File: src/rtl/dmem_arbiter_pkg.sv
// Shared types and constants for the data-memory arbiter.
// Dump FSM state encodings and the full-word byte-enable mask.
package dmem_arbiter_pkg;

  typedef enum logic [1:0] {
    DMEM_ARB_IDLE      = 2'd0,
    DMEM_ARB_DUMP_RD   = 2'd1,
    DMEM_ARB_DUMP_HOLD = 2'd2,
    DMEM_ARB_DONE      = 2'd3
  } dmem_arb_state_t;

  localparam logic [3:0] BE_WORD = 4'hF;

endpackage

File: src/rtl/dmem_dump_fsm.sv
// Debug burst-dump sequencer: state, word index, starvation
// counter and the registered dump word.
module dmem_dump_fsm
  import dmem_arbiter_pkg::*;
#(
  parameter int ADDR_W       = 8,
  parameter int DATA_W       = 32,
  parameter int CNT_W        = 9,
  parameter int STARVE_LIMIT = 4
) (
  input  logic              clk,
  input  logic              reset,
  input  logic              cpu_req,
  input  logic              dbg_start,
  input  logic [ADDR_W-1:0] dbg_base,
  input  logic [CNT_W-1:0]  dbg_count,
  input  logic              dbg_data_ready,
  input  logic [DATA_W-1:0] mem_rdata,
  output logic              dbg_grant,
  output logic              dbg_stall,
  output logic [ADDR_W-1:0] dbg_addr,
  output logic              dbg_busy,
  output logic [DATA_W-1:0] dbg_data,
  output logic              dbg_data_valid,
  output logic              dbg_done
);

  localparam int SW = $clog2(STARVE_LIMIT + 2);
  localparam logic [SW-1:0] LIMIT = SW'(STARVE_LIMIT);

  dmem_arb_state_t   state, state_nx;
  logic [ADDR_W-1:0] base_q, base_nx;
  logic [CNT_W-1:0]  count_q, count_nx;
  logic [CNT_W-1:0]  idx_q, idx_nx;
  logic [SW-1:0]     starve_q, starve_nx;
  logic [DATA_W-1:0] data_q;
  logic              capture;

  always_ff @(posedge clk or posedge reset) begin
    if (reset) begin
      state    <= DMEM_ARB_IDLE;
      base_q   <= '0;
      count_q  <= '0;
      idx_q    <= '0;
      starve_q <= '0;
      data_q   <= '0;
    end else begin
      state    <= state_nx;
      base_q   <= base_nx;
      count_q  <= count_nx;
      idx_q    <= idx_nx;
      starve_q <= starve_nx;
      if (capture)
        data_q <= mem_rdata;
    end
  end

  always_comb begin
    state_nx  = state;
    base_nx   = base_q;
    count_nx  = count_q;
    idx_nx    = idx_q;
    starve_nx = starve_q;
    dbg_grant = 1'b0;
    dbg_stall = 1'b0;
    capture   = 1'b0;
    unique case (state)
      DMEM_ARB_IDLE: begin
        if (dbg_start && (dbg_count != '0)) begin
          base_nx   = dbg_base;
          count_nx  = dbg_count;
          idx_nx    = '0;
          starve_nx = '0;
          state_nx  = DMEM_ARB_DUMP_RD;
        end
      end
      DMEM_ARB_DUMP_RD: begin
        if (!cpu_req || (starve_q == LIMIT)) begin
          // Forced slot: pipeline holds so the CPU access replays later.
          dbg_grant = 1'b1;
          dbg_stall = cpu_req;
          capture   = 1'b1;
          starve_nx = '0;
          state_nx  = DMEM_ARB_DUMP_HOLD;
        end else begin
          starve_nx = starve_q + 1'b1;
        end
      end
      DMEM_ARB_DUMP_HOLD: begin
        if (dbg_data_ready) begin
          idx_nx = idx_q + 1'b1;
          if (idx_nx == count_q)
            state_nx = DMEM_ARB_DONE;
          else
            state_nx = DMEM_ARB_DUMP_RD;
        end
      end
      DMEM_ARB_DONE: begin
        state_nx = DMEM_ARB_IDLE;
      end
      default: begin
        state_nx = DMEM_ARB_IDLE;
      end
    endcase
  end

  assign dbg_addr       = base_q + idx_q[ADDR_W-1:0];
  assign dbg_busy       = (state != DMEM_ARB_IDLE);
  assign dbg_data       = data_q;
  assign dbg_data_valid = (state == DMEM_ARB_DUMP_HOLD);
  assign dbg_done       = (state == DMEM_ARB_DONE);

endmodule

File: src/rtl/dmem_arbiter.sv
// Data-memory port arbiter between the MEM stage and the debug
// dump engine; CPU has priority with a bounded starvation guard.
module dmem_arbiter
  import dmem_arbiter_pkg::*;
#(
  parameter int ADDR_W       = 8,
  parameter int DATA_W       = 32,
  parameter int CNT_W        = 9,
  parameter int STARVE_LIMIT = 4
) (
  input  logic              clk,
  input  logic              reset,
  input  logic              cpu_req,
  input  logic              cpu_we,
  input  logic [3:0]        cpu_be,
  input  logic [31:0]       cpu_addr,
  input  logic [DATA_W-1:0] cpu_wdata,
  output logic [DATA_W-1:0] cpu_rdata,
  output logic              cpu_stall,
  input  logic              dbg_start,
  input  logic [ADDR_W-1:0] dbg_base,
  input  logic [CNT_W-1:0]  dbg_count,
  output logic              dbg_busy,
  output logic [DATA_W-1:0] dbg_data,
  output logic              dbg_data_valid,
  input  logic              dbg_data_ready,
  output logic              dbg_done,
  output logic              mem_we,
  output logic [3:0]        mem_be,
  output logic [ADDR_W-1:0] mem_addr,
  output logic [DATA_W-1:0] mem_wdata,
  input  logic [DATA_W-1:0] mem_rdata
);

  logic              dbg_grant;
  logic              dbg_stall;
  logic [ADDR_W-1:0] dbg_addr;
  logic [ADDR_W-1:0] cpu_word;
  logic              unused_addr;

  assign cpu_word    = cpu_addr[ADDR_W+1:2];
  assign unused_addr = ^{cpu_addr[31:ADDR_W+2], cpu_addr[1:0]};

  dmem_dump_fsm #(
    .ADDR_W       (ADDR_W),
    .DATA_W       (DATA_W),
    .CNT_W        (CNT_W),
    .STARVE_LIMIT (STARVE_LIMIT)
  ) u_fsm (
    .clk            (clk),
    .reset          (reset),
    .cpu_req        (cpu_req),
    .dbg_start      (dbg_start),
    .dbg_base       (dbg_base),
    .dbg_count      (dbg_count),
    .dbg_data_ready (dbg_data_ready),
    .mem_rdata      (mem_rdata),
    .dbg_grant      (dbg_grant),
    .dbg_stall      (dbg_stall),
    .dbg_addr       (dbg_addr),
    .dbg_busy       (dbg_busy),
    .dbg_data       (dbg_data),
    .dbg_data_valid (dbg_data_valid),
    .dbg_done       (dbg_done)
  );

  always_comb begin
    mem_we    = 1'b0;
    mem_be    = cpu_be;
    mem_addr  = cpu_word;
    mem_wdata = cpu_wdata;
    unique case (1'b1)
      dbg_grant: begin
        mem_be   = BE_WORD;
        mem_addr = dbg_addr;
      end
      default: begin
        mem_we = cpu_req & cpu_we;
      end
    endcase
  end

  assign cpu_rdata = mem_rdata;
  assign cpu_stall = dbg_stall;

endmodule
File: config.mk
export PLATFORM = ihp-sg13g2
export DESIGN_NAME = dmem_arbiter
export DESIGN_NICKNAME = d
export VERILOG_FILES = /design/src/rtl/dmem_arbiter_pkg.sv /design/src/rtl/dmem_dump_fsm.sv /design/src/rtl/dmem_arbiter.sv
export SDC_FILE = /design/constraint.sdc
export NUM_CORES = 1
export LEC_CHECK = 0
export ABC_AREA = 1
export BUFFER_PORTS_ARGS = -buffer_cell sg13g2_buf_4
export CAP_MARGIN = 20
export CORE_MARGIN = 20
export CORE_UTILIZATION = 45
export DETAILED_ROUTE_END_ITERATION = 7
export PLACE_DENSITY = 0.82
export SYNTH_ARGS = -nofsm -noshare
export SYNTH_HDL_FRONTEND = slang
export SYNTH_SLANG_ARGS = --single-unit
File: constraint.sdc
create_clock -name clk -period 1.55 [get_ports clk]
set_input_delay 0.0775 -clock clk [delete_from_list [all_inputs] [get_ports clk]]
set_output_delay 0.0775 -clock clk [all_outputs]
set_load 0.02 [all_outputs]
File: ihp-sg13g2_excerpts/config.mk
# Some lines of ihp-sg13g2/config.mk
# The design's config.mk overrides what is set with ?=.
export DONT_USE_CELLS += \
sg13g2_lgcp_1 \
sg13g2_sighold \
sg13g2_slgcp_1 \
sg13g2_dfrbp_2
export IO_PLACER_V ?= Metal2
export IO_PLACER_H ?= Metal3
export CORE_MARGIN ?= 17.5
export PLACE_DENSITY ?= 0.65
export MIN_ROUTING_LAYER    ?= Metal2
export MAX_ROUTING_LAYER    ?= Metal5
File: ihp-sg13g2_excerpts/tech.lef
# Some lines of ihp-sg13g2/lef/sg13g2_tech.lef
LAYER Metal2
  TYPE ROUTING ;
  DIRECTION VERTICAL ;
  PITCH 0.48 ;
  WIDTH 0.20 ;
END Metal2
LAYER Metal3
  TYPE ROUTING ;
  DIRECTION HORIZONTAL ;
  PITCH 0.42 ;
  WIDTH 0.20 ;
END Metal3
LAYER Metal4
  TYPE ROUTING ;
  DIRECTION VERTICAL ;
  PITCH 0.48 ;
  WIDTH 0.20 ;
END Metal4
LAYER Metal5
  TYPE ROUTING ;
  DIRECTION HORIZONTAL ;
  PITCH 0.42 ;
  WIDTH 0.20 ;
END Metal5
# Some lines of ihp-sg13g2/lef/sg13g2_stdcell.lef
SITE CoreSite
  CLASS CORE ;
  SIZE 0.48 BY 3.78 ;
END CoreSite
File: ihp-sg13g2_excerpts/setRC.tcl
# Some lines of ihp-sg13g2/setRC.tcl
# Resistance in kohm and capacitance in pF, per um of wire. Final timing uses extracted values instead.
set_layer_rc -layer Metal2 -resistance 2.53519E-03 -capacitance 1.69121E-04
set_layer_rc -layer Metal3 -resistance 1.54329E-03 -capacitance 1.82832E-04
set_layer_rc -layer Metal4 -resistance 6.31424E-04 -capacitance 1.66454E-04
set_layer_rc -layer Metal5 -resistance 6.84051E-04 -capacitance 8.57431E-05
set_wire_rc -signal -resistance 2.07259E-03 -capacitance 1.73072E-04
set_wire_rc -clock -resistance 2.48603E-03 -capacitance 1.44812E-04
File: ihp-sg13g2_excerpts/cells.lib
/* Excerpt of the cell library that the flow read, with its values unchanged. Cells: for some kinds
   of gate, the type with the most instances after synthesis of run 1. Some cells of the worst setup
   path after synthesis of run 1 are included. Delay tables are given for some arcs of that path,
   cut to the rows and columns near its slews and loads. Of an arc's conditions, only those that set
   its delay on the path are kept. The other tables are samples, cut to their first index points.
   Other cells, attributes and tables are omitted. */
/* ihp-sg13g2/lib/sg13g2_stdcell_typ_1p20V_25C.lib */
library (sg13g2_stdcell_typ_1p20V_25C) {
  delay_model : table_lookup;
  capacitive_load_unit (1,pf);
  leakage_power_unit : "1pW";
  time_unit : "1ns";
  voltage_unit : "1V";
  input_threshold_pct_fall : 50;
  input_threshold_pct_rise : 50;
  nom_temperature : 25;
  nom_voltage : 1.2;
  output_threshold_pct_fall : 50;
  output_threshold_pct_rise : 50;
  slew_lower_threshold_pct_fall : 20;
  slew_lower_threshold_pct_rise : 20;
  slew_upper_threshold_pct_fall : 80;
  slew_upper_threshold_pct_rise : 80;
  operating_conditions (sg13g2_stdcell_typ_1p20V_25C) {
    process : 1;
    temperature : 25;
    voltage : 1.2;
  }
  power_lut_template (POWER_7x7ds1) {
    variable_1 : input_transition_time;
    variable_2 : total_output_net_capacitance;
  }
  lu_table_template (TIMING_DELAY_7x7ds1) {
    variable_1 : input_net_transition;
    variable_2 : total_output_net_capacitance;
  }
  power_lut_template (passive_POWER_7x1ds1) {
    variable_1 : input_transition_time;
  }
  cell (sg13g2_buf_1) {
    area : 7.2576;
    cell_leakage_power : 110.317;
    pin (X) {
      direction : "output";
      function : "A";
    }
    pin (A) {
      direction : "input";
      capacitance : 0.00226339;
    }
  }
  cell (sg13g2_buf_8) {
    area : 23.5872;
    pin (X) {
      direction : "output";
      function : "A";
      timing () {
        related_pin : "A";
        timing_sense : positive_unate;
        timing_type : combinational;
        cell_rise (TIMING_DELAY_7x7ds1) {
          index_1 ("0.0186, 0.0966, 0.174");
          index_2 ("0.001, 0.1872");
          values ( \
            "0.0558704, 0.128711", \
            "0.0936785, 0.167695", \
            "0.118276, 0.194256" \
          );
        }
      }
    }
    pin (A) {
      direction : "input";
      capacitance : 0.00856578;
    }
  }
  cell (sg13g2_dfrbpq_1) {
    area : 48.9888;
    cell_leakage_power : 510.516;
    pin (Q) {
      direction : "output";
      function : "IQ";
      timing () {
        related_pin : "CLK";
        timing_sense : non_unate;
        timing_type : rising_edge;
        cell_rise (TIMING_DELAY_7x7ds1) {
          index_1 ("0.0186, 0.0966");
          index_2 ("0.001, 0.0234");
          values ( \
            "0.156312, 0.221556", \
            "0.193883, 0.259702" \
          );
        }
      }
    }
    pin (CLK) {
      direction : "input";
      capacitance : 0.00276968;
      internal_power () {
        rise_power (passive_POWER_7x1ds1) {
          index_1 ("0.0186, 0.0966");
          values ( \
            "0.0110468, 0.0106605" \
          );
        }
      }
    }
    pin (D) {
      direction : "input";
      capacitance : 0.00141962;
    }
    pin (RESET_B) {
      direction : "input";
      capacitance : 0.00508666;
    }
    ff (IQ,IQN) {
      clear : "RESET_B'";
      clocked_on : "CLK";
      next_state : "D";
    }
  }
  cell (sg13g2_mux2_1) {
    area : 18.144;
    cell_leakage_power : 246.339;
    pin (X) {
      direction : "output";
      function : "(!S*A0)+(S*A1)";
      internal_power () {
        related_pin : "S";
        rise_power (POWER_7x7ds1) {
          index_1 ("0.0186, 0.0966");
          index_2 ("0.001, 0.0234");
          values ( \
            "0.00907677, 0.00945737", \
            "0.00898543, 0.00934673" \
          );
        }
      }
    }
    pin (A0) {
      direction : "input";
      capacitance : 0.00278055;
    }
    pin (A1) {
      direction : "input";
      capacitance : 0.00288461;
    }
    pin (S) {
      direction : "input";
      capacitance : 0.00505031;
    }
  }
  cell (sg13g2_nand2_1) {
    area : 7.2576;
    cell_leakage_power : 81.2456;
    pin (Y) {
      direction : "output";
      function : "!(A*B)";
      timing () {
        related_pin : "A";
        timing_sense : negative_unate;
        timing_type : combinational;
        cell_fall (TIMING_DELAY_7x7ds1) {
          index_1 ("0.0186, 0.0966, 0.174");
          index_2 ("0.001, 0.0234");
          values ( \
            "0.0301493, 0.124142", \
            "0.0529312, 0.165599", \
            "0.0657727, 0.201198" \
          );
        }
      }
    }
    pin (A) {
      direction : "input";
      capacitance : 0.00288593;
    }
    pin (B) {
      direction : "input";
      capacitance : 0.00297812;
    }
  }
  cell (sg13g2_nor2_2) {
    area : 10.8864;
    pin (Y) {
      direction : "output";
      function : "!(A+B)";
      timing () {
        related_pin : "B";
        timing_sense : negative_unate;
        timing_type : combinational;
        cell_rise (TIMING_DELAY_7x7ds1) {
          index_1 ("0.0186, 0.0966, 0.174");
          index_2 ("0.001, 0.0234");
          values ( \
            "0.0310609, 0.0993172", \
            "0.0515849, 0.133242", \
            "0.062146, 0.161613" \
          );
        }
      }
    }
    pin (A) {
      direction : "input";
      capacitance : 0.00580332;
    }
    pin (B) {
      direction : "input";
      capacitance : 0.00560432;
    }
  }
  cell (sg13g2_xor2_1) {
    area : 14.5152;
    pin (X) {
      direction : "output";
      function : "(A^B)";
      timing () {
        related_pin : "B";
        timing_sense : positive_unate;
        timing_type : combinational;
        when : "!A";
        cell_rise (TIMING_DELAY_7x7ds1) {
          index_1 ("0.0186, 0.0966, 0.174, 0.3294");
          index_2 ("0.001, 0.0234, 0.039");
          values ( \
            "0.0748588, 0.203347, 0.292217", \
            "0.106176, 0.236836, 0.326459", \
            "0.127468, 0.258204, 0.347816", \
            "0.158904, 0.289961, 0.379787" \
          );
        }
      }
      timing () {
        related_pin : "B";
        timing_sense : non_unate;
        timing_type : combinational;
        cell_rise (TIMING_DELAY_7x7ds1) {
          index_1 ("0.0186, 0.0966, 0.174");
          index_2 ("0.001, 0.0234, 0.039");
          values ( \
            "0.0503842, 0.183117, 0.273298", \
            "0.0767082, 0.215298, 0.305925", \
            "0.0917659, 0.242442, 0.334193" \
          );
        }
      }
    }
    pin (A) {
      direction : "input";
      capacitance : 0.00574527;
    }
    pin (B) {
      direction : "input";
      capacitance : 0.00513561;
    }
  }
}
# The excerpt's cells in the synthesized netlist of run 1
# cell_type n total_area_um2
set synth_cells_by_type {}
lappend synth_cells_by_type {buf_1 71 515.3}
lappend synth_cells_by_type {dfrbpq_1 63 3086.3}
lappend synth_cells_by_type {nand2_1 51 370.1}
lappend synth_cells_by_type {mux2_1 45 816.5}
lappend synth_cells_by_type {xor2_1 10 145.2}
lappend synth_cells_by_type {nor2_2 2 21.8}
lappend synth_cells_by_type {buf_8 1 23.6}
lappend synth_cells_by_type {{other types (13)} 107 963.4}
lappend synth_cells_by_type {total 350 5942.2}

# Cell delays on the worst setup path before layout of run 1
# No wires, ideal clock.
dict set report synth_path_start {
  path_kind {flip-flop to flip-flop}
  launch_clock_arrival_ns 0.0000
}
# cell_type pins edges in_slew_ns load_cap_pF cell_delay_ns
set synth_arcs {}
lappend synth_arcs {dfrbpq_1 CLK->Q rise->rise 0.0000 0.0087 0.1698}
lappend synth_arcs {buf_8 A->X rise->rise 0.0467 0.0308 0.0812}
lappend synth_arcs {nand3_1 B->Y rise->fall 0.0300 0.0134 0.1329}
lappend synth_arcs {nor2_2 B->Y fall->rise 0.1375 0.0110 0.0979}
lappend synth_arcs {nand3_1 A->Y rise->fall 0.0822 0.0134 0.1455}
lappend synth_arcs {nor2_2 B->Y fall->rise 0.1386 0.0080 0.0860}
lappend synth_arcs {nand2_1 A->Y rise->fall 0.0711 0.0050 0.0648}
lappend synth_arcs {xor2_1 B->X fall->rise 0.0501 0.0087 0.1077}
lappend synth_arcs {xor2_1 B->X rise->rise 0.1012 0.0031 0.1197}
lappend synth_arcs {nand4_1 B->Y rise->fall 0.0558 0.0030 0.1001}
lappend synth_arcs {a21oi_1 A1->Y fall->rise 0.0758 0.0014 0.0683}
dict set report synth_path_end {
  arrival_ns 1.1738
  required_ns 1.4264
  setup_slack_ns 0.2526
}

==> impl_metrics.env, run 1 <==
export IMPL_start_util_pct=47.25
export IMPL_cts_max_level=4
export IMPL_drt_initial_drc_count=104
export IMPL_post_dp_cell_area_um2=7766
export IMPL_fp_dieH_um=154.9
export IMPL_dr_pass1_iters=5
export IMPL_fanout_violations=1
export IMPL_p_sw_mw=1.853
export IMPL_p_int_mw=5.322
export IMPL_yosysWarningCount=1
export IMPL_netlist_top_cells_count="buf_1, dfrbpq_1, nand2_1"
export IMPL_num_fill_cells=486
export IMPL_p_clk_share_pct=16.9
export IMPL_setup_viol=1
export IMPL_avgRoutedWirePerCell_um=27.29
export IMPL_gp_congestion=0.5948
export IMPL_wl_um=14540
export IMPL_vias=2770
export IMPL_grt_pass1_wl_um=20960
export IMPL_p_per_area_nw_per_um2=782.7
export IMPL_final_area_um2=9168
export IMPL_overflow=0
export IMPL_endpoint_kind="output pin"
export IMPL_io_buffers=147
export IMPL_cts_root_buf="buf_4"
export IMPL_yosysSeqAreaShare_pct=51.94
export IMPL_die_area_um2=24000
export IMPL_final_cells=533
export IMPL_viasPerCell=5.197
export IMPL_core_um2=12580
export IMPL_synthTopCellsByArea="dfrbpq_1, mux2_1, buf_1"
export IMPL_crit_path_max_fanout=2
export IMPL_syn_inst=350
export IMPL_power_frac_comb_pct=34.9
export IMPL_slew_limit_headroom_pct=90.52
export IMPL_rrSetupSlack_ps=50
export IMPL_leakage_nw=317.8
export IMPL_antenna_found_initial=0
export IMPL_utilization_pct=72.90
export IMPL_hpwlAfterDp_um=10660
export IMPL_vdd_drop_max_v=0.007676
export IMPL_clk_pin_slew_ps=30
export IMPL_clkSinkCount=63
export IMPL_dp_cells=453
export IMPL_rows=29
export IMPL_fmax_ghz=0.6447
export IMPL_worstPathRequired_ps=1470
export IMPL_skew_ps=3.130
export IMPL_multiInputGateArea_um2=2232
export IMPL_synth_cell_types=20
export IMPL_seq_area_um2=3094
export IMPL_yosysTopAreaCellShare_pct=51.94
export IMPL_synth_ff_type="dfrbpq_1"
export IMPL_synth_seq_cells=63
export IMPL_area_delta_synth_final_pct=54.29
export IMPL_worst_slack_ps=-1.011
export IMPL_cts_max_path_buffers=2
export IMPL_status="finished with violations"
export IMPL_criticalPathCategory="reg -> out"
export IMPL_fin_crit_sh_pct=100.1
export IMPL_clk_latency_ps=330
export IMPL_max_cap_viol_count=0
export IMPL_antenna_cells=0
export IMPL_nets=657
export IMPL_layout_min_cycle_time_ps=1551
export IMPL_start_kind="register"
export IMPL_drv_slew=0
export IMPL_grt_pass1_vias=2866
export IMPL_sw_frac_of_total_pct=25.83
export IMPL_worst_slew_pin_slew_ps=237.8
export IMPL_cts_tree="built"
export IMPL_seq_power_share_pct=48.2
export IMPL_syn_area_per_cell_um2=16.98
export IMPL_detail_route_antenna_nets=0
export IMPL_synth_most_common_cell="buf_1"
export IMPL_syn_nets=473
export IMPL_timing_hold_ws_ps=20.61
export IMPL_timing_hold_worst_class="in -> reg"
export IMPL_grt_max_degree=17
export IMPL_ioPinCount=236
export IMPL_hold_viol=0
export IMPL_yosysTopAreaCell="dfrbpq_1"
export IMPL_syn_area_um2=5942
export IMPL_die_w_um=154.9
export IMPL_cts_buffers=17
export IMPL_power_mw=7.176
export IMPL_violations="fanout limit, setup timing"
export IMPL_drc=0
export IMPL_drive_above_1_share_pct=36.96
export IMPL_arrival_ps=1470
export IMPL_nWellTaps=0
export IMPL_rsz0062_at_grt="yes"
export IMPL_track_usage_pct=8.038
repair_timing:
action                                  in CTS  in global routing
endpoints found under the setup margin       3                  7
gates resized for setup                     11                 16
pin swaps                                    2                  9
hold endpoints to repair                    50                  1
hold buffers                                50                  1
setup buffers                                4                  7
power groups by stage:
stage	Combinational, mW	Clock [mW]	Sequential (mW)
floorplan	1.15	0	3.63
global placement	2.29	0	3.43
detailed placement	2.32	0	3.46
CTS	2.45	1.23	3.44
global route	2.69	1.30	3.52
finish	2.50	1.21	3.46
per-layer routing:
layer / global-route usage, % / vias up / wire length (µm) / part of all wire [%]
Metal2: 21.08 / 1250 / 8391 / 58
Metal4: 0.07707 / 0 / 123 / 0.85
Metal1: - / 1487 / - / -
Metal5: 0 / - / 0 / 0
Metal3: 12.11 / 33 / 6029 / 41
cell usage in the layout (no fill, tap or decap):
master,Yosys,routed
dfrbpq_1,63,59
buf_8,1,18
mux2_1,45,45
a21oi_1,11,10
nand2_2,0,13
nor4_1,2,2
inv_2,0,4
o21ai_1,17,17
dlygate4sd3_1,0,51
nand2_1,51,38
nand3_1,7,7
nor2_1,13,12
dfrbpq_2,0,4
nor3_1,2,2
nand4_1,3,3
buf_2,0,4
and2_1,2,2
nor2_2,2,3
xnor2_1,16,16
xor2_1,10,10
and3_1,1,1
a21oi_2,0,1
nand2b_1,6,6
inv_1,26,23
buf_1,71,32
mux2_2,1,1
buf_4,0,149
worst max-delay path, stage by stage, from the launching register on:
cell and delay, ps:
dfrbpq_2 190, inv_2 40, nand2_2 60, a21oi_2 90, nand2_2 60, nand3_1 60, nand2_2 70, nand2_2 40
nand2_2 60, nand2_2 40, nand2_2 60, buf_1 80, xnor2_1 100, a21oi_1 80, buf_4 120
through the flow:
| step | setup slack (ps) | setup TNS [ps] |
|---|---|---|
| final | -1.011 | -1.011 |
| after global routing | -114.5 | -292.3 |
| after CTS | 1.344 | 0 |
| after detailed placement | 151.0 | 0 |
| after global placement | 199.7 | 0 |
| after floorplan | 160.4 | 0 |
flip-flops by register name (all words and copies together) (netlist names):
register,flops
u_fsm.dbg_data,32
u_fsm.base_q,8
u_fsm.count_q,9
u_fsm.starve_q,3
u_fsm.state,2
u_fsm.idx_q,9
final timing paths:
path	startpoint	cells past startpoint	endpoint
setup / recovery	u_fsm.base_q[1]$_DFFE_PP0P_	14	mem_addr[6]
hold / removal	dbg_start	5	u_fsm.state[1]$_DFFE_PP0P_
setup reg to reg	u_fsm.idx_q[1]$_DFFE_PP0P_	11	u_fsm.state[1]$_DFFE_PP0P_
hold reg to reg	u_fsm.idx_q[8]$_DFFE_PP0P_	2	u_fsm.idx_q[8]$_DFFE_PP0P_
max in group asynchronous	reset	4	u_fsm.dbg_data[28]$_DFFE_PP0P_
min in group asynchronous	reset	2	u_fsm.dbg_data[20]$_DFFE_PP0P_
logic make-up (layout without fill, tap and decap cells):
family	count (synthesis)	count (layout)	share of synthesized area, %
multiplexers	46	46	14.08
XOR/XNOR	26	26	6.351
flip-flops	63	63	51.94
AO/OA/AOI/OAI	28	28	4.275
buffers and inverters	98	281	11.45
AND/OR/NAND/NOR	89	89	11.91
layout make-up:
| type | count | share of cell area [%] |
|---|---|---|
| clock buffers | 17 | 4.275 |
| clock inverters | 1 | 0.05937 |
| inverters | 26 | 1.623 |
| multi-input cells | 189 | 24.34 |
| flip-flops and latches | 63 | 33.74 |
| repair buffers | 237 | 35.96 |
Note: power is estimated with default switching activity, not from simulation.
==> run 2, diff against run 1 <==
Settings changed: TNS_END_PERCENT set to 5.
==> run 2 against run 1 <==
  * The flow finishes with violations (fanout limit)
  * Critical path depth unchanged
  * Power decreased by 0.47%
  * Clock power about the same
  * Critical path type unchanged
  * Largest cell class unchanged
  * Largest power group unchanged
  * Highest routed layer unchanged
==> impl_metrics.env, run 2 (synthesis gave the netlist of run 1 again) <==
export IMPL_start_util_pct=47.25
export IMPL_layout_min_cycle_time_ps=1544
export IMPL_final_cells=530
export IMPL_dr_pass1_iters=5
export IMPL_fp_dieH_um=154.9
export IMPL_wl_um=14370
export IMPL_grt_pass1_vias=2866
export IMPL_detail_route_antenna_nets=0
export IMPL_p_int_mw=5.301
export IMPL_arrival_ps=1470
export IMPL_rsz0062_at_grt="yes"
export IMPL_leakage_nw=318.6
export IMPL_vias=2745
export IMPL_cts_tree="built"
export IMPL_io_buffers=147
export IMPL_dp_cells=453
export IMPL_core_um2=12580
export IMPL_drt_initial_drc_count=113
export IMPL_final_cell_mix="buf_4, dfrbpq_1, dlygate4sd3_1, mux2_1, nand2_1"
export IMPL_max_cap_viol_count=0
export IMPL_worst_slew_pin_slew_ps=238.9
export IMPL_overflow=0
export IMPL_cts_max_path_buffers=2
export IMPL_fmax_ghz=0.6476
export IMPL_fin_crit_sh_pct=99.63
export IMPL_ioPinCount=236
export IMPL_drive_above_1_share_pct=36.60
export IMPL_drc=0
export IMPL_tns_ps=0
export IMPL_drv_slew=0
export IMPL_place_ws_ps=151.0
export IMPL_cts_root_buf="buf_4"
export IMPL_die_w_um=154.9
export IMPL_hpwlAfterDp_um=10660
export IMPL_clk_pin_slew_ps=30
export IMPL_vdd_drop_max_v=0.009147
export IMPL_timing_hold_worst_class="in -> reg"
export IMPL_sw_frac_of_total_pct=25.77
export IMPL_die_area_um2=24000
export IMPL_timing_hold_ws_ps=21.22
export IMPL_gp_congestion=0.5948
export IMPL_p_clk_share_pct=17.0
export IMPL_p_per_area_nw_per_um2=782.7
export IMPL_worst_slack_ps=5.772
export IMPL_grt_pass1_wl_um=20960
export IMPL_antenna_found_initial=0
export IMPL_track_usage_pct=8.038
export IMPL_seq_power_share_pct=48.3
export IMPL_largest_register_ffs=32
export IMPL_status="finished with violations"
export IMPL_start_kind="register"
export IMPL_criticalPathCategory="reg -> out"
export IMPL_nWellTaps=0
export IMPL_p_sw_mw=1.841
export IMPL_setup_viol=0
export IMPL_num_fill_cells=491
export IMPL_grt_max_degree=17
export IMPL_hold_viol=0
export IMPL_avgRoutedWirePerCell_um=27.11
export IMPL_fanout_violations=1
export IMPL_power_frac_comb_pct=34.7
export IMPL_cts_max_level=4
export IMPL_clk_latency_ps=330
export IMPL_antenna_cells=0
export IMPL_skew_ps=2.735
export IMPL_slew_limit_headroom_pct=90.47
export IMPL_cts_buffers=17
export IMPL_endpoint_kind="output pin"
export IMPL_nets=654
export IMPL_worstPathRequired_ps=1470
export IMPL_violations="fanout limit"
export IMPL_area_delta_synth_final_pct=53.56
export IMPL_rows=29
export IMPL_viasPerCell=5.179
export IMPL_crit_path_max_fanout=2
export IMPL_clkSinkCount=63
export IMPL_mostFrequentLayoutCell="buf_4"
-- run 2: cell count changes in the layout (fill, tap and decap cells not counted), sizes merged --
cell | previous run | this run
buf | 203 | 200
-- run 2: routing by layer --
layer / vias up / wire length (µm) / global-route usage, %
Metal1: 1481 / - / -
Metal2: 1232 / 8263 / 21.08
Metal3: 32 / 5991 / 12.11
Metal4: 0 / 114 / 0.07707
Metal5: - / 0 / 0
-- run 2: what timing repair did --
| item | CTS | global route |
|---|---|---|
| setup buffers | 4 | 4 |
| gates resized for setup | 11 | 13 |
| pin swaps | 2 | 5 |
| endpoints found under the hold margin | 50 | 1 |
| endpoints found under the setup margin | 3 | 7 |
| hold buffers | 50 | 1 |
-- run 2: power by group through the flow --
stage / Combinational (mW) / Clock (mW) / Sequential (mW)
floorplan: 1.15 / 0 / 3.63
CTS: 2.45 / 1.23 / 3.44
finish: 2.48 / 1.21 / 3.45
global route: 2.66 / 1.30 / 3.51
global placement: 2.29 / 0 / 3.43
detailed placement: 2.32 / 0 / 3.46
-- run 2: cell type report --
| cell class | instances | area, µm² | share of cell area (%) |
|---|---|---|---|
| Timing Repair Buffer | 234 | 3257 | 35.69 |
| Clock buffer | 17 | 391.9 | 4.295 |
| Multi-Input combinational cell | 189 | 2228 | 24.42 |
| Inverter | 26 | 148.8 | 1.631 |
| Sequential cell | 63 | 3094 | 33.90 |
| Clock inverter | 1 | 5.443 | 0.05965 |
-- run 2: per-stage QoR --
step	util [%]	power, mW	cell area, µm²
finish	72.56	7.142	9125
global route	72.56	7.467	9125
CTS	71.91	7.128	9043
detailed placement	61.75	5.781	7766
global placement	61.75	5.723	7766
floorplan	-	4.774	5942
-- run 2: worst max-delay path, cell delays in order (launching register included) --
cell      delay [ps]
dfrbpq_2         190
inv_2             40
nand2_2           60
a21oi_2           90
nand2_2           60
nand3_1           60
nand2_2           70
nand2_2           40
nand2_2           60
nand2_2           40
nand2_2           60
buf_1             80
xnor2_1           90
a21oi_1           80
buf_4            120
-- run 2: path summary, 6_finish.rpt --
path                                             start                              to  slack [ps]  cells past startpoint
max                        u_fsm.base_q[1]$_DFFE_PP0P_                     mem_addr[6]           6                     14
min                                          dbg_start      u_fsm.state[1]$_DFFE_PP0P_          20                      5
max reg2reg                 u_fsm.idx_q[1]$_DFFE_PP0P_      u_fsm.state[1]$_DFFE_PP0P_         110                     10
min reg2reg                 u_fsm.idx_q[8]$_DFFE_PP0P_      u_fsm.idx_q[8]$_DFFE_PP0P_         310                      2
max in group asynchronous                        reset  u_fsm.dbg_data[28]$_DFFE_PP0P_        1040                      4
min in group asynchronous                        reset  u_fsm.dbg_data[20]$_DFFE_PP0P_         140                      2
==> run 3, diff against run 2 <==
Settings changed: ABC_AREA 1 to not set, CORE_UTILIZATION 45 to 41, PLACE_DENSITY 0.82 to 0.77.
Clock period 1.55 ns to 1.36 ns, I/O delays scaled along.
==> run 3 against run 2 <==
  * The flow finishes with violations (fanout limit, setup timing)
  * Power is 23% higher
  * Wire length is 11% higher
  * Register-to-register slack hardly changed
  * Cell area is 6.9% higher
  * Sequential cell count stayed put
  * Clock-buffer cell count stayed put
  * Setup slack worse by 150 ps
  * Non-clock buffer count is 19 higher
  * Critical path type unchanged
  * Highest routed layer unchanged
==> impl_metrics.env, run 3 <==
export IMPL_final_cells=563
export IMPL_synth_cell_types=28
export IMPL_dr_pass1_iters=5
export IMPL_overflow=0
export IMPL_syn_inst=377
export IMPL_cts_buffers=17
export IMPL_fin_crit_sh_pct=110.3
export IMPL_vias=3184
export IMPL_core_um2=15100
export IMPL_cp_cell_sequence="a21o_1 > a221oi_1 > nor2_1 > o21ai_1 > buf_2 > xnor2_1 > o21ai_1 > buf_4"
export IMPL_io_buffers=147
export IMPL_detail_route_antenna_nets=0
export IMPL_ioPinCount=236
export IMPL_timing_hold_ws_ps=102.1
export IMPL_power_frac_comb_pct=38.5
export IMPL_synthTopCellsByArea="dfrbpq_1, mux2_1, buf_1"
export IMPL_clk_pin_slew_ps=30
export IMPL_violations="fanout limit, setup timing"
export IMPL_yosysSeqAreaShare_pct=47.89
export IMPL_cts_max_level=4
export IMPL_antenna_found_initial=0
export IMPL_rsz0062_at_grt="yes"
export IMPL_avgRoutedWirePerCell_um=28.42
export IMPL_grt_pass1_wl_um=23540
export IMPL_final_area_um2=9752
export IMPL_syn_area_per_cell_um2=17.09
export IMPL_nets=687
export IMPL_vdd_drop_max_v=0.02427
export IMPL_cp_common_cell="o21ai_1"
export IMPL_hold_viol=0
export IMPL_seq_power_share_pct=45.6
export IMPL_dp_cells=479
export IMPL_place_ws_ps=44.63
export IMPL_synth_seq_cells=63
export IMPL_yosysWarningCount=1
export IMPL_worstPathRequired_ps=1290
export IMPL_yosysTopAreaCell="dfrbpq_1"
export IMPL_timing_hold_worst_class="in -> reg"
export IMPL_leakage_nw=441.1
export IMPL_start_util_pct=42.69
export IMPL_criticalPathCategory="reg -> out"
export IMPL_endpoint_kind="output pin"
export IMPL_grt_pass1_vias=3244
export IMPL_rows=32
export IMPL_slew_limit_headroom_pct=90.41
export IMPL_wl_um=16000
export IMPL_p_int_mw=6.410
export IMPL_antenna_cells=0
export IMPL_mostFrequentLayoutCell="buf_4"
export IMPL_fp_dieH_um=165.4
export IMPL_area_delta_synth_final_pct=51.32
export IMPL_worst_slack_ps=-139.5
export IMPL_gp_congestion=0.4952
export IMPL_drt_initial_drc_count=129
export IMPL_sw_frac_of_total_pct=26.77
export IMPL_max_stage_delay_ps=200
export IMPL_p_per_area_nw_per_um2=897.7
export IMPL_arrival_ps=1430
export IMPL_p_clk_share_pct=15.9
export IMPL_track_usage_pct=7.742
export IMPL_utilization_pct=64.60
export IMPL_die_area_um2=27350
export IMPL_skew_ps=6.014
export IMPL_setup_viol=13
export IMPL_worst_slew_pin_slew_ps=240.5
export IMPL_fmax_ghz=0.6669
export IMPL_nWellTaps=0
export IMPL_layout_min_cycle_time_ps=1499
export IMPL_cts_tree="built"
export IMPL_hpwlAfterDp_um=11320
export IMPL_largest_register_ffs=32
export IMPL_yosysTopAreaCellShare_pct=47.89
export IMPL_status="finished with violations"
export IMPL_clk_latency_ps=330
export IMPL_synth_most_common_cell="buf_1"
export IMPL_grt_max_degree=17
export IMPL_die_w_um=165.4
export IMPL_max_cap_viol_count=0
export IMPL_viasPerCell=5.655
export IMPL_drive_above_1_share_pct=34.81
export IMPL_synth_ff_type="dfrbpq_1"
export IMPL_power_mw=8.755
export IMPL_netlist_top_cells_count="buf_1, dfrbpq_1, mux2_1"
export IMPL_final_cell_mix="buf_4, dfrbpq_1, dlygate4sd3_1, mux2_1"
export IMPL_syn_nets=500
export IMPL_drv_slew=0
export IMPL_crit_path_max_fanout=5
export IMPL_post_dp_cell_area_um2=8299
export IMPL_cts_max_path_buffers=2
export IMPL_critPathSlowestCell="dfrbpq_2"
export IMPL_clkSinkCount=63
export IMPL_drc=0
export IMPL_p_sw_mw=2.344
export IMPL_fanout_violations=1
export IMPL_start_kind="register"
export IMPL_cts_root_buf="buf_4"
export IMPL_tns_ps=-887.1
export IMPL_syn_area_um2=6445
[run 3: path summary, 6_finish.rpt]
path                                             endpoint  cells past startpoint                          start  slack, ps
hold / removal              u_fsm.starve_q[1]$_DFFE_PP0P_                      4                      dbg_start        100
setup / recovery                              mem_addr[4]                      8    u_fsm.base_q[0]$_DFFE_PP0P_       -140
setup reg to reg           u_fsm.dbg_data[17]$_DFFE_PP0P_                      6  u_fsm.starve_q[0]$_DFFE_PP0P_        120
min in group asynchronous  u_fsm.dbg_data[14]$_DFFE_PP0P_                      3                          reset        380
max in group asynchronous     u_fsm.base_q[0]$_DFFE_PP0P_                      5                          reset        550
hold reg to reg             u_fsm.starve_q[0]$_DFFE_PP0P_                      1  u_fsm.starve_q[0]$_DFFE_PP0P_        320
[run 3: metal layers]
metal / GRT usage (%) / part of all wire (%) / up-vias / wire length, µm
Metal5: 0 / 0 / - / 0
Metal4: 0.06731 / 1.5 / 0 / 246
Metal3: 11.47 / 42 / 56 / 6745
Metal2: 20.46 / 56 / 1473 / 9009
Metal1: - / - / 1655 / -
[run 3: worst max-delay path, delay by kind of cell (launching register included)]
kind,cells,cell delay [ps]
compound gates,4,490
buf+inv,2,250
xor+xnor,1,80
simple gates,1,90
flops,1,200
[run 3: final cells by class]
type,count,area (µm²)
clock buffer,17,391.9
clock inverter,1,5.443
fill,685,5343
inverter,6,34.47
multi-input combinational,223,2674
sequential,63,3095
timing repair buffer,253,3551
[run 3: repair_timing]
item                                    CTS  global route
resized for setup                        16             5
pin swaps                                12             9
hold buffers                             52             0
endpoints found under the setup margin   13            13
hold endpoints to repair                 54             0
setup buffers                            10             5
[run 3: cell families after synthesis]
| logic type | Yosys count | synth area share, % |
|---|---|---|
| AND/OR/NAND/NOR | 92 | 12.75 |
| buffers and inverters | 91 | 11.01 |
| flip-flops | 63 | 47.89 |
| AO/OA/AOI/OAI | 57 | 8.924 |
| multiplexers | 49 | 13.80 |
| XOR/XNOR | 25 | 5.631 |
[run 3: power groups by stage]
stage / logic, mW / clock network [mW] / registers [mW]
6_report: 3.37 / 1.39 / 4.00
5_1_grt: 3.60 / 1.48 / 4.07
4_1_cts: 3.32 / 1.41 / 3.98
3_5_place_dp: 3.10 / 0 / 4.00
3_3_place_gp: 3.07 / 0 / 3.97
2_1_floorplan: 1.64 / 0 / 4.16
